==> config.mk <==
export PLATFORM = ihp-sg13g2
export DESIGN_NAME = card_draw_arbiter
export DESIGN_NICKNAME = d
export VERILOG_FILES = /design/src/rtl/card_draw_arbiter.sv
export SDC_FILE = /design/constraint.sdc
export NUM_CORES = 1
export LEC_CHECK = 0
export BUFFER_PORTS_ARGS = -buffer_cell sg13g2_buf_2
export CAP_MARGIN = 30
export CORE_UTILIZATION = 35
export DETAILED_ROUTE_END_ITERATION = 10
export SLEW_MARGIN = 20
export SYNTH_ARGS = -nofsm -noshare
export SYNTH_HDL_FRONTEND = slang
export SYNTH_SLANG_ARGS = --single-unit
==> constraint.sdc <==
create_clock -name clk -period 2.9 [get_ports clk]
set_input_delay 0.58 -clock clk [delete_from_list [all_inputs] [get_ports clk]]
set_output_delay 0.58 -clock clk [all_outputs]
set_load 0.05 [all_outputs]
==> src/rtl/card_draw_arbiter.sv <==
// card_draw_arbiter: round-robin draw arbiter for a two-hand card game.
// Issues pip strobes to a card source, scores cards and tracks bust state.
module card_draw_arbiter #(
    parameter int LAT       = 1,
    parameter int MAX_CARDS = 5
) (
    input  logic       clk,
    input  logic       rst_n,
    input  logic       clear,
    input  logic [1:0] req,
    output logic [1:0] gnt,
    output logic       pip,
    input  logic [3:0] number,
    output logic       card_valid,
    output logic       card_owner,
    output logic [3:0] card_val,
    output logic [6:0] tot_p,
    output logic [6:0] tot_d,
    output logic [2:0] cnt_p,
    output logic [2:0] cnt_d,
    output logic       bust_p,
    output logic       bust_d,
    output logic       busy,
    output logic       err
);

    // Extra wait cycles between the issue cycle and the sampling cycle.
    localparam logic [1:0] WAITS = 2'(LAT - 1);
    localparam logic [2:0] MAXC  = 3'(MAX_CARDS);
    localparam logic [6:0] LIMIT = 7'd21;

    typedef enum logic [1:0] {
        S_IDLE,
        S_ISSUE,
        S_WAIT,
        S_CAPTURE
    } state_t;

    state_t     state;
    logic [1:0] wcnt;
    logic       ptr;
    logic       owner;

    logic       elig_p;
    logic       elig_d;
    logic       any_elig;
    logic       pick_d;

    logic       dec_ok;
    logic [3:0] dec_val;
    logic [6:0] dec_add;

    logic [6:0] hand_tot;
    logic [2:0] hand_cnt;
    logic [6:0] new_tot;
    logic [2:0] new_cnt;
    logic       new_bust;

    // Eligibility and round-robin pick; ptr=1 favours the dealer.
    always_comb begin
        elig_p   = req[0] & (cnt_p < MAXC) & ~bust_p;
        elig_d   = req[1] & (cnt_d < MAXC) & ~bust_d;
        any_elig = elig_p | elig_d;
        pick_d   = elig_d & (~elig_p | ptr);
    end

    // Map the raw card number to a pip value and a half-point increment.
    always_comb begin
        dec_ok  = 1'b0;
        dec_val = 4'd0;
        dec_add = 7'd0;
        if (number >= 4'd1 && number <= 4'd10) begin
            dec_ok  = 1'b1;
            dec_val = number;
            dec_add = {2'b00, number, 1'b0};
        end else if (number >= 4'd11 && number <= 4'd13) begin
            dec_ok  = 1'b1;
            dec_val = 4'd11;
            dec_add = 7'd1;
        end
    end

    // Next hand state for whichever side owns the draw in flight.
    always_comb begin
        hand_tot = owner ? tot_d : tot_p;
        hand_cnt = owner ? cnt_d : cnt_p;
        new_tot  = hand_tot + dec_add;
        new_cnt  = hand_cnt + 3'd1;
        new_bust = new_tot > LIMIT;
    end

    // Draw FSM with registered strobes, delivery outputs and hand state.
    always_ff @(posedge clk or negedge rst_n) begin
        if (!rst_n) begin
            state      <= S_IDLE;
            wcnt       <= 2'd0;
            ptr        <= 1'b0;
            owner      <= 1'b0;
            gnt        <= 2'b00;
            pip        <= 1'b0;
            card_valid <= 1'b0;
            card_owner <= 1'b0;
            card_val   <= 4'd0;
            tot_p      <= 7'd0;
            tot_d      <= 7'd0;
            cnt_p      <= 3'd0;
            cnt_d      <= 3'd0;
            bust_p     <= 1'b0;
            bust_d     <= 1'b0;
            busy       <= 1'b0;
            err        <= 1'b0;
        end else begin
            gnt        <= 2'b00;
            pip        <= 1'b0;
            card_valid <= 1'b0;
            err        <= 1'b0;
            if (clear) begin
                state  <= S_IDLE;
                wcnt   <= 2'd0;
                ptr    <= 1'b0;
                busy   <= 1'b0;
                tot_p  <= 7'd0;
                tot_d  <= 7'd0;
                cnt_p  <= 3'd0;
                cnt_d  <= 3'd0;
                bust_p <= 1'b0;
                bust_d <= 1'b0;
            end else begin
                unique case (state)
                    S_IDLE: begin
                        if (any_elig) begin
                            state <= S_ISSUE;
                            gnt   <= pick_d ? 2'b10 : 2'b01;
                            pip   <= 1'b1;
                            busy  <= 1'b1;
                            owner <= pick_d;
                            ptr   <= ~pick_d;
                        end
                    end
                    S_ISSUE: begin
                        wcnt <= WAITS;
                        if (WAITS == 2'd0) begin
                            state <= S_CAPTURE;
                        end else begin
                            state <= S_WAIT;
                        end
                    end
                    S_WAIT: begin
                        if (wcnt == 2'd1) begin
                            state <= S_CAPTURE;
                        end else begin
                            wcnt <= wcnt - 2'd1;
                        end
                    end
                    S_CAPTURE: begin
                        state      <= S_IDLE;
                        busy       <= 1'b0;
                        card_valid <= 1'b1;
                        card_owner <= owner;
                        if (dec_ok) begin
                            card_val <= dec_val;
                            if (owner) begin
                                tot_d  <= new_tot;
                                cnt_d  <= new_cnt;
                                bust_d <= new_bust;
                            end else begin
                                tot_p  <= new_tot;
                                cnt_p  <= new_cnt;
                                bust_p <= new_bust;
                            end
                        end else begin
                            card_val <= 4'd0;
                            err      <= 1'b1;
                        end
                    end
                    default: state <= S_IDLE;
                endcase
            end
        end
    end

endmodule

==> qor.yml, run 1 <==
cts.sinks: 39
drv_fanout: 0
yosysSeqAreaShare_pct: 44.1
netlist.area_leader.share_pct: 44.1
grt_max_degree: 9
pin_count: 42
gr-total-overflow: 0
synth.net_count: 297
synth_cell_type_count: 34
worst_pin_slew_ns: 0.282
start_kind: "input pin"
hp-class: "reg2reg"
max_stage_delay_ns: 0.27
fin_setup_tns_ns: 0
route.metal4.wl_um: 122
combPwrFrac_pct: 18.1
worstPathArrival_ns: 2.02
switching_share_pct: 23.3
wirelength_um: 8350
fin_crit_ns: 1.91
cts_buffers: 9
ys.flop_type: "dfrbpq_1"
fmax_mhz: 524
rsz0062_at_grt: "no"
die_area_um2: 21400
n_tap_cell: 0
first_pass_iters: 4
syn-cell-area_um2: 4330
wl_metal3_um: 3850
drive_gt1_share_pct: 17.4
final_area_um2: 4840
postSynthAreaPerCell_um2: 15.1
finalSetupViolations: 0
worst-setup-path-type: "in2reg"
synth_warnings: 1
num_rows: 29
yosysMostFrequentCell: "nor2_1"
outcome: "finished, final reports clean"
skew_ns: 0.00260
hold_start: "ptr"
gp_congestion: 0.485
max_slew_margin_pct: 88.8
crit_chain: "buf_2 -> buf_1 -> o21ai_1 -> and3_2 -> or3_1 -> buf_1 -> a22oi_1 -> mux2_1 -> a21oi_1 -> a22oi_1"
cts_tree: "done"
clkTransAtPathRegs_ns: 0.04
ant_nets: 0
drv_slew: 0
r2r-start: "owner"
viasPerCell: 6.17
insertedDiodeCount: 0
fillers: 793
p_leak_uw: 0.472
p_per_area_nw_per_um2: 265
cp_top_family: "compound AO/OA/AOI/OAI gates"
synth_area_leader_cell: "dfrbpq_1"
grt_pass1_vias: 2109
ctsResizeCount: 0
p_sw_uw: 299
postCtsSetupBuffers: 0
crit_slowest_cell: "a22oi_1"
crit_path_start: "number[2]"
cts_max_level: 3
dieHeight_um: 146
clk_path_buf_depth: 2
yosys-top-cells-count: "50 x nor2_1, 39 x dfrbpq_1, 24 x nand2_1"
endpoint_kind: "register"
design.core.area_um2: 12200
via_count: 2122
ir_drop_mv: 2.14
hold_violations: 0
seq_power_share_pct: 63.4
place_area_um2: 4700
drtIter0Drc: 117
wire_per_inst_um: 24.3
nets: 354
p_int_uw: 984
antenna_found_initial: 0
cp_max_fo: 8
drt_drc_violations_left: 0
finalCritPeriodShare_pct: 65.8
root_buffer: "buf_4"
place_hpwl_um: 6480
area_growth_pct: 11.6
cts-hold-fix-buffers: 0
wl_metal2_um: 4380
synthTopCellsByArea: "dfrbpq_1 44%, nor2_1 8.4%, nand2_1 4.0%"
die_x_um: 146
pwr-share-clk_pct: 18.5
ys_seq_elements: 39
critPathBufInv: 3
initial_core_util_pct: 35.7
port_buffers: 41
clk_latency_ns: 0.23
drv_cap: 0
required_ns: 3.01
top_layer_used: "Metal4"
grt_usage_pct: 5.48
synthCells: 288
grt_pass1_wl_um: 13200
==> cells in the final DEF (no fill, tap or decap), drive strengths merged, types with 5 or more instances in the layout <==
cell | netlist | final
nand3b | 7 | 7
a22oi | 7 | 7
mux2 | 8 | 8
buf | 15 | 70
a21oi | 17 | 17
nor3 | 17 | 17
nand3 | 5 | 5
xor2 | 9 | 9
xnor2 | 5 | 5
dfrbpq | 39 | 39
o21ai | 19 | 19
nor2 | 50 | 50
a21o | 5 | 5
nor2b | 8 | 8
inv | 12 | 13
and3 | 5 | 5
nand4 | 6 | 6
nand2 | 25 | 25
and2 | 6 | 6
==> final timing paths <==
kind	to	slack, ns	cells after the start
worst max-delay path	bust_p	0.99	10
worst min-delay path	gnt[0]	0.28	1
worst max register to register	bust_p	1.13	8
worst min register to register	gnt[0]	0.28	1
max in group asynchronous	tot_d[1]	1.78	3
min in group asynchronous	cnt_p[2]	0.59	1
==> power groups by stage <==
stage | logic (uW) | clock network [uW] | registers, uW
after CTS | 234 | 244 | 815
final | 232 | 238 | 814
after global placement | 232 | 0 | 822
after floorplan | 109 | 0 | 882
after global routing | 252 | 265 | 819
after detailed placement | 233 | 0 | 824
==> through the flow <==
step | utilization (%) | cells | total power [uW] | worst slack [ns] | hold WS, ns
after global routing | 39.8 | 344 | 1340 | 0.886 | 0.298
after floorplan | - | 288 | 991 | 1.25 | 0.260
after detailed placement | 38.7 | 334 | 1060 | 0.771 | 0.272
final | 39.8 | 344 | 1280 | 0.991 | 0.281
after CTS | 39.8 | 344 | 1290 | 1.03 | 0.284
after global placement | 38.7 | 334 | 1050 | 0.817 | 0.272
==> final cells by class <==
type	count	area (um^2)	area share, %
clock buffers	9	131	2.70
clock inverters	1	5.44	0.113
inverters	12	65.3	1.35
multi-input cells	222	2210	45.6
flip-flops and latches	39	1910	39.5
repair buffers	61	517	10.7
==> flip-flops by register name (all words and copies together), names as in the netlist <==
name,count
gnt,2
wcnt,2
card_valid,1
owner,1
ptr,1
err,1
cnt_d,3
pip,1
tot_p,7
bust_d,1
cnt_p,3
card_owner,1
tot_d,7
bust_p,1
state,2
card_val,4
busy,1
==> worst register-to-register path: stages (launching register included) <==
cell	delay, ns
dfrbpq_1	0.25
buf_1	0.23
mux2_2	0.28
nor3_2	0.15
a221oi_1	0.09
a22oi_1	0.26
mux2_1	0.23
a21oi_1	0.08
a22oi_1	0.07
==> per-layer routing <==
metal,up-vias,track usage [%]
Metal5,-,0
Metal1,1130,-
Metal2,968,13.8
Metal3,24,8.70
Metal4,0,0
==> cell families after synthesis <==
| group | Yosys count | share of synthesized area, % |
|---|---|---|
| AO/OA/AOI/OAI | 51 | 11.9 |
| XOR/XNOR | 14 | 4.69 |
| buffers and inverters | 27 | 4.98 |
| flip-flops | 39 | 44.1 |
| multiplexers | 8 | 3.47 |
| AND/OR/NAND/NOR | 149 | 30.9 |
No activity file was read; power rests on OpenSTA's default activity.
==> run 2, diff against run 1 <==
clock period = 1.6 ns   (was 2.9 ns; I/O delays follow)
==> qor.yml, run 2 (synthesized netlist as in run 1, its figures left out) <==
place_hpwl_um: 6900  # +6.5%
combPwrFrac_pct: 19.0  # +0.9 points
seq_power_share_pct: 62.8  # -0.6 points
drive_gt1_share_pct: 19.2  # +1.7 points
num_rows: 29  # unchanged
first_pass_iters: 4  # unchanged
grt_pass1_wl_um: 13700  # +3.6%
ant_nets: 0  # unchanged
p_per_area_nw_per_um2: 468  # +76%
cts_max_level: 3  # unchanged
reg2reg_to: "tot_d[6]"
ff2ff_setup_slack_ns: 0.09  # -1.04 ns
drv_cap: 0  # unchanged
via_count: 2186  # +3.0%
hp-class: "reg2reg"
fin_crit_ns: 1.51
drt_drc_violations_left: 0  # unchanged
area_growth_pct: 15.7
pin_count: 42  # unchanged
antenna_found_initial: 0  # unchanged
switching_share_pct: 23.3  # -0.049 points
gr-total-overflow: 0  # unchanged
crit_slowest_cell: "a221oi_1"
final_area_um2: 5020  # +3.7%
cts_buffers: 9  # unchanged
design.core.area_um2: 12200  # unchanged
holdPathStages: 1  # unchanged
route.metal4.wl_um: 152  # +25%
grt_pass1_vias: 2269  # +7.6%
required_ns: 1.71  # -1.30 ns
r2r-start: "owner"
max_stage_delay_ns: 0.25  # -0.02 ns
dp_cells: 354  # +6.0%
drtIter0Drc: 144  # +23%
dieHeight_um: 146  # unchanged
critPathBufInv: 1  # -2
insertedDiodeCount: 0  # unchanged
n_tap_cell: 0  # unchanged
wl_metal3_um: 3980  # +3.3%
nets: 375  # +5.9%
crit_chain: "mux2_2 -> nand4_1 -> a221oi_1 -> a22oi_1 -> buf_2 -> nand3b_1 -> xor2_1 -> nor2_1"
drv_fanout: 0  # unchanged
final_core_util_pct: 41.3  # +1.5 points
p_leak_uw: 0.462  # -2.2%
grt_usage_pct: 5.60  # +0.12 points
start_kind: "register"
place_area_um2: 4860  # +3.3%
drv_slew: 0  # unchanged
max_slew_margin_pct: 89.4  # +0.61 points
port_buffers: 41  # unchanged
holdWs_ns: 0.285  # +0.00412 ns
initial_core_util_pct: 35.7  # unchanged
outcome: "finished, final reports clean"
wirelength_um: 8670  # +3.8%
root_buffer: "buf_4"
wl_metal2_um: 4540  # +3.6%
wire_per_inst_um: 23.7  # -2.2%
final_cells: 365  # +6.1%
worst_pin_slew_ns: 0.267  # -0.0152 ns
p_sw_uw: 546  # +82%
layout_commonest_cell: "nor2_1"
reg_top3: "tot_d x7, tot_p x7, card_val x4"
fmax_mhz: 661
ir_drop_mv: 4.82  # +130%
worstPathArrival_ns: 1.62  # -0.40 ns
cts_tree: "done"
cp_top_family: "compound AO/OA/AOI/OAI gates"
clk_latency_ns: 0.23  # about the same
pwr-share-clk_pct: 18.1  # -0.4 points
finalSetupViolations: 0  # unchanged
cp_max_fo: 7  # -1
endpoint_kind: "register"
die_area_um2: 21400  # unchanged
viasPerCell: 5.99  # -2.9%
r2r_cells: 8  # unchanged
cts.sinks: 39  # unchanged
total_power_uw: 2350  # +83%
top_layer_used: "Metal4"
hold_violations: 0  # unchanged
gp_congestion: 0.490  # +1.1%
p_int_uw: 1800  # +83%
final_cell_mix: "50 x nor2_1, 48 x buf_2, 38 x dfrbpq_1, 33 x buf_1, 24 x nand2_1"
finalCritPeriodShare_pct: 94.6
hold_path_end: "gnt[0]"
skew_ns: 0.00900  # +0.00640 ns
hold_start: "ptr"
grt_max_degree: 9  # unchanged
clkTransAtPathRegs_ns: 0.04  # about the same
clk_path_buf_depth: 2  # unchanged
die_x_um: 146  # unchanged
worst-setup-path-type: "reg2reg"
==> run 2: timing repair <==
item | CTS | global route
setup endpoints to repair | 6 | 9
setup buffers | 0 | 1
resized for setup | 1 | 4
pin swaps | 0 | 4
hold buffers | 0 | 0
==> run 2: cell type report <==
class                      count  area, um^2
clock buffer                   9         131
clock inverter                 1        5.44
sequential                    39        1910
fill                         789        7140
timing repair buffer          82         689
inverter                      12        65.3
multi-input combinational    222        2210
==> run 2: worst max path at each step <==
stage,depth (start not counted),startpoint,end
after floorplan,9,tot_d[1],bust_p
after global placement,9,owner,bust_p
after detailed placement,8,owner,bust_d
after CTS,8,owner,bust_d
after global routing,9,owner,tot_p[6]
final,8,owner,tot_d[6]
==> run 2: worst reg2reg max path, stage delays in order (launching register included) <==
cell,delay [ns]
dfrbpq_2,0.21
mux2_2,0.20
nand4_1,0.14
a221oi_1,0.25
a22oi_1,0.16
buf_2,0.14
nand3b_1,0.12
xor2_1,0.12
nor2_1,0.05
==> run 2: routing by layer <==
metal	track usage, %	up-vias
Metal1	-	1178
Metal2	13.7	977
Metal3	9.23	31
Metal4	0	0
Metal5	0	-
==> run 2: per-stage QoR <==
stage	worst slack, ns	TNS, ns
detailed placement	-0.0355	-0.132
CTS	0.0122	0
global route	-0.00175	-0.00175
finish	0.0860	0
global placement	-0.0323	-0.0853
floorplan	0.145	0
==> run 2: power groups by stage <==
stage          clock, uW  combinational [uW]  sequential [uW]
2_1_floorplan          0                 198             1600
3_3_place_gp           0                 438             1490
3_5_place_dp           0                 443             1490
4_1_cts              434                 446             1470
5_1_grt              470                 487             1480
6_report             425                 447             1480
==> run 3, diff against run 2 <==
ABC_AREA = 1   (was unset)
==> qor.yml, run 3 <==
required_ns: 1.70  # about the same
synthCells: 235  # -18%
skew_ns: 0.00978  # +0.000788 ns
path_common_cell: "nand2_2"
clk_latency_ns: 0.23  # about the same
seqCellArea_um2: 1910  # about the same
cts_max_level: 3  # unchanged
die_area_um2: 18600  # -13%
crit_chain: "inv_2 -> o21ai_1 -> xnor2_1 -> inv_1 -> o21ai_1 -> nand2_2 -> nand2_2 -> nand2_2 -> nand2_2 -> nand2_2 -> nand2_2 -> nand3_1 -> buf_2 -> a21oi_1"
fillers: 631  # -20%
setup_slack_ns: 0.148  # +0.0625 ns
final_core_util_pct: 43.7  # +2.4 points
ant_nets: 0  # unchanged
max_stage_delay_ns: 0.21  # -0.04 ns
reg_top3: "tot_d x7, tot_p x7, card_val x4"
clkTransAtPathRegs_ns: 0.04  # about the same
cp_max_fo: 6  # -1
hold_violations: 0  # unchanged
yosysMostFrequentCell: "dfrbpq_1"
n_tap_cell: 0  # unchanged
gr-total-overflow: 0  # unchanged
p_leak_uw: 0.365  # -21%
finalSetupViolations: 0  # unchanged
synth_cell_type_count: 25  # -26%
cts.sinks: 39  # unchanged
max_slew_margin_pct: 87.5  # -1.9 points
cts_buffers: 9  # unchanged
layout_commonest_cell: "buf_2"
antenna_found_initial: 0  # unchanged
area_growth_pct: 20.5
synth_warnings: 1  # unchanged
num_rows: 26  # -10%
drt_drc_violations_left: 0  # unchanged
ir_drop_mv: 15.8  # +230%
final_cell_mix: "44 x buf_2, 38 x nand2_1, 37 x dfrbpq_1, 33 x o21ai_1, 29 x buf_1"
via_count: 1735  # -21%
rsz0062_at_grt: "no"
wire_per_inst_um: 20.9  # -12%
insertedDiodeCount: 0  # unchanged
gp_congestion: 0.476  # -2.8%
p_per_area_nw_per_um2: 885  # +89%
wirelength_um: 6590  # -24%
final_cells: 315  # -14%
drv_slew: 0  # unchanged
pin_count: 42  # unchanged
hp-class: "reg2reg"
grt_max_degree: 9  # unchanged
place_hpwl_um: 5350  # -22%
clk_path_buf_depth: 2  # unchanged
drv_fanout: 0  # unchanged
fin_crit_ns: 1.45  # -0.0625 ns
synth_area_leader_cell: "dfrbpq_1"
initial_core_util_pct: 36.3  # +0.60 points
cts_tree: "done"
cts-hold-fix-buffers: 0  # unchanged
syn-cell-area_um2: 3590  # -17%
grt_pass1_vias: 1751  # -23%
netlist.area_leader.share_pct: 53.2  # +9.1 points
grt_pass1_wl_um: 10500  # -23%
cp_top_family: "simple AND/OR/NAND/NOR gates"
die_x_um: 136  # -6.8%
first_pass_iters: 4  # unchanged
dp_cells: 304  # -14%
postSynthAreaPerCell_um2: 15.3  # +1.6%
drv_cap: 0  # unchanged
endpoint_kind: "register"
yosys-top-cells-count: "39 x dfrbpq_1, 38 x nand2_1, 33 x o21ai_1"
critPathBufInv: 3  # +2
crit_slowest_cell: "dfrbpq_2"
outcome: "finished, final reports clean"
worst_pin_slew_ns: 0.313  # +0.0466 ns
dieHeight_um: 136  # -6.8%
fmax_mhz: 689  # +4.3%
root_buffer: "buf_4"
ys.flop_type: "dfrbpq_1"
ys_seq_elements: 39  # unchanged
port_buffers: 41  # unchanged
nets: 325  # -13%
drtIter0Drc: 99  # -31%
design.core.area_um2: 9910  # -18%
synth.net_count: 244  # -18%
yosysSeqAreaShare_pct: 53.2  # +9.1 points
grt_usage_pct: 5.15  # -0.45 points
viasPerCell: 5.51  # -8.0%
multiInputGateArea_um2: 1500  # -32%
start_kind: "register"
worstPathArrival_ns: 1.55  # -0.07 ns
synthTopCellsByArea: "dfrbpq_1 53%, o21ai_1 8.3%, nand2_1 7.7%"
pre_cts_slack_ns: -0.0555  # -0.0200 ns
finalCritPeriodShare_pct: 90.7  # -3.9 points
worst-setup-path-type: "reg2reg"
drive_gt1_share_pct: 23.2  # +4.0 points
run 3: worst paths after layout:
check	start	slack (ns)	cells past startpoint	end
min in group asynchronous	rst_n	0.33	1	gnt[0]
min	card_val[1]	0.30	2	card_val[1]
max	owner	0.15	14	tot_p[6]
min reg2reg	card_val[1]	0.30	2	card_val[1]
max in group asynchronous	rst_n	0.84	3	card_val[2]
max reg2reg	owner	0.15	14	tot_p[6]
run 3: final cells by class:
cell class / instances / share of cell area (%)
flip-flops and latches: 39 / 44.2
repair buffers: 74 / 14.4
inverters: 27 / 3.52
multi-input cells: 165 / 34.7
clock inverters: 1 / 0.126
clock buffers: 9 / 3.02
run 3: stage by stage:
stage | total power [uW] | area, um^2 | hold WS [ns] | TNS (ns)
6_report | 3830 | 4330 | 0.302 | 0
5_1_grt | 4070 | 4330 | 0.316 | 0
4_1_cts | 3860 | 4310 | 0.305 | 0
3_5_place_dp | 3440 | 4180 | 0.293 | -0.144
3_3_place_gp | 3430 | 4180 | 0.291 | -0.0612
2_1_floorplan | 2970 | 3590 | 0.275 | 0
run 3: repair_timing:
action,in CTS,in global routing
setup buffers,0,1
gates resized for setup,0,3
setup endpoints to repair,0,4
run 3: per-layer routing:
metal / wire length (um) / up-vias / track usage (%)
Metal5: 0 / - / 0
Metal4: 136 / 0 / 0
Metal3: 2990 / 18 / 8.17
Metal2: 3470 / 757 / 13.0
Metal1: - / 960 / -
run 3: cell families after synthesis:
| family | Yosys count | share of synthesized area (%) |
|---|---|---|
| AND/OR/NAND/NOR | 107 | 25.1 |
| AO/OA/AOI/OAI | 50 | 13.0 |
| flip-flops | 39 | 53.2 |
| buffers and inverters | 31 | 5.05 |
| XOR/XNOR | 4 | 1.62 |
| multiplexers | 4 | 2.02 |
run 3: worst reg2reg max path: stages, from the launching register on:
cell and delay (ns):
dfrbpq_2 0.21, inv_2 0.06, o21ai_1 0.15, xnor2_1 0.13, inv_1 0.05, o21ai_1 0.12
nand2_2 0.08, nand2_2 0.05, nand2_2 0.06, nand2_2 0.04, nand2_2 0.06, nand2_2 0.03
nand3_1 0.12, buf_2 0.12, a21oi_1 0.06
run 3: power by group:
group	switching (uW)	internal [uW]	total, uW
Clock	210	208	418
Combinational	988	526	1510
Sequential	143	1750	1900
Total	1340	2490	3830
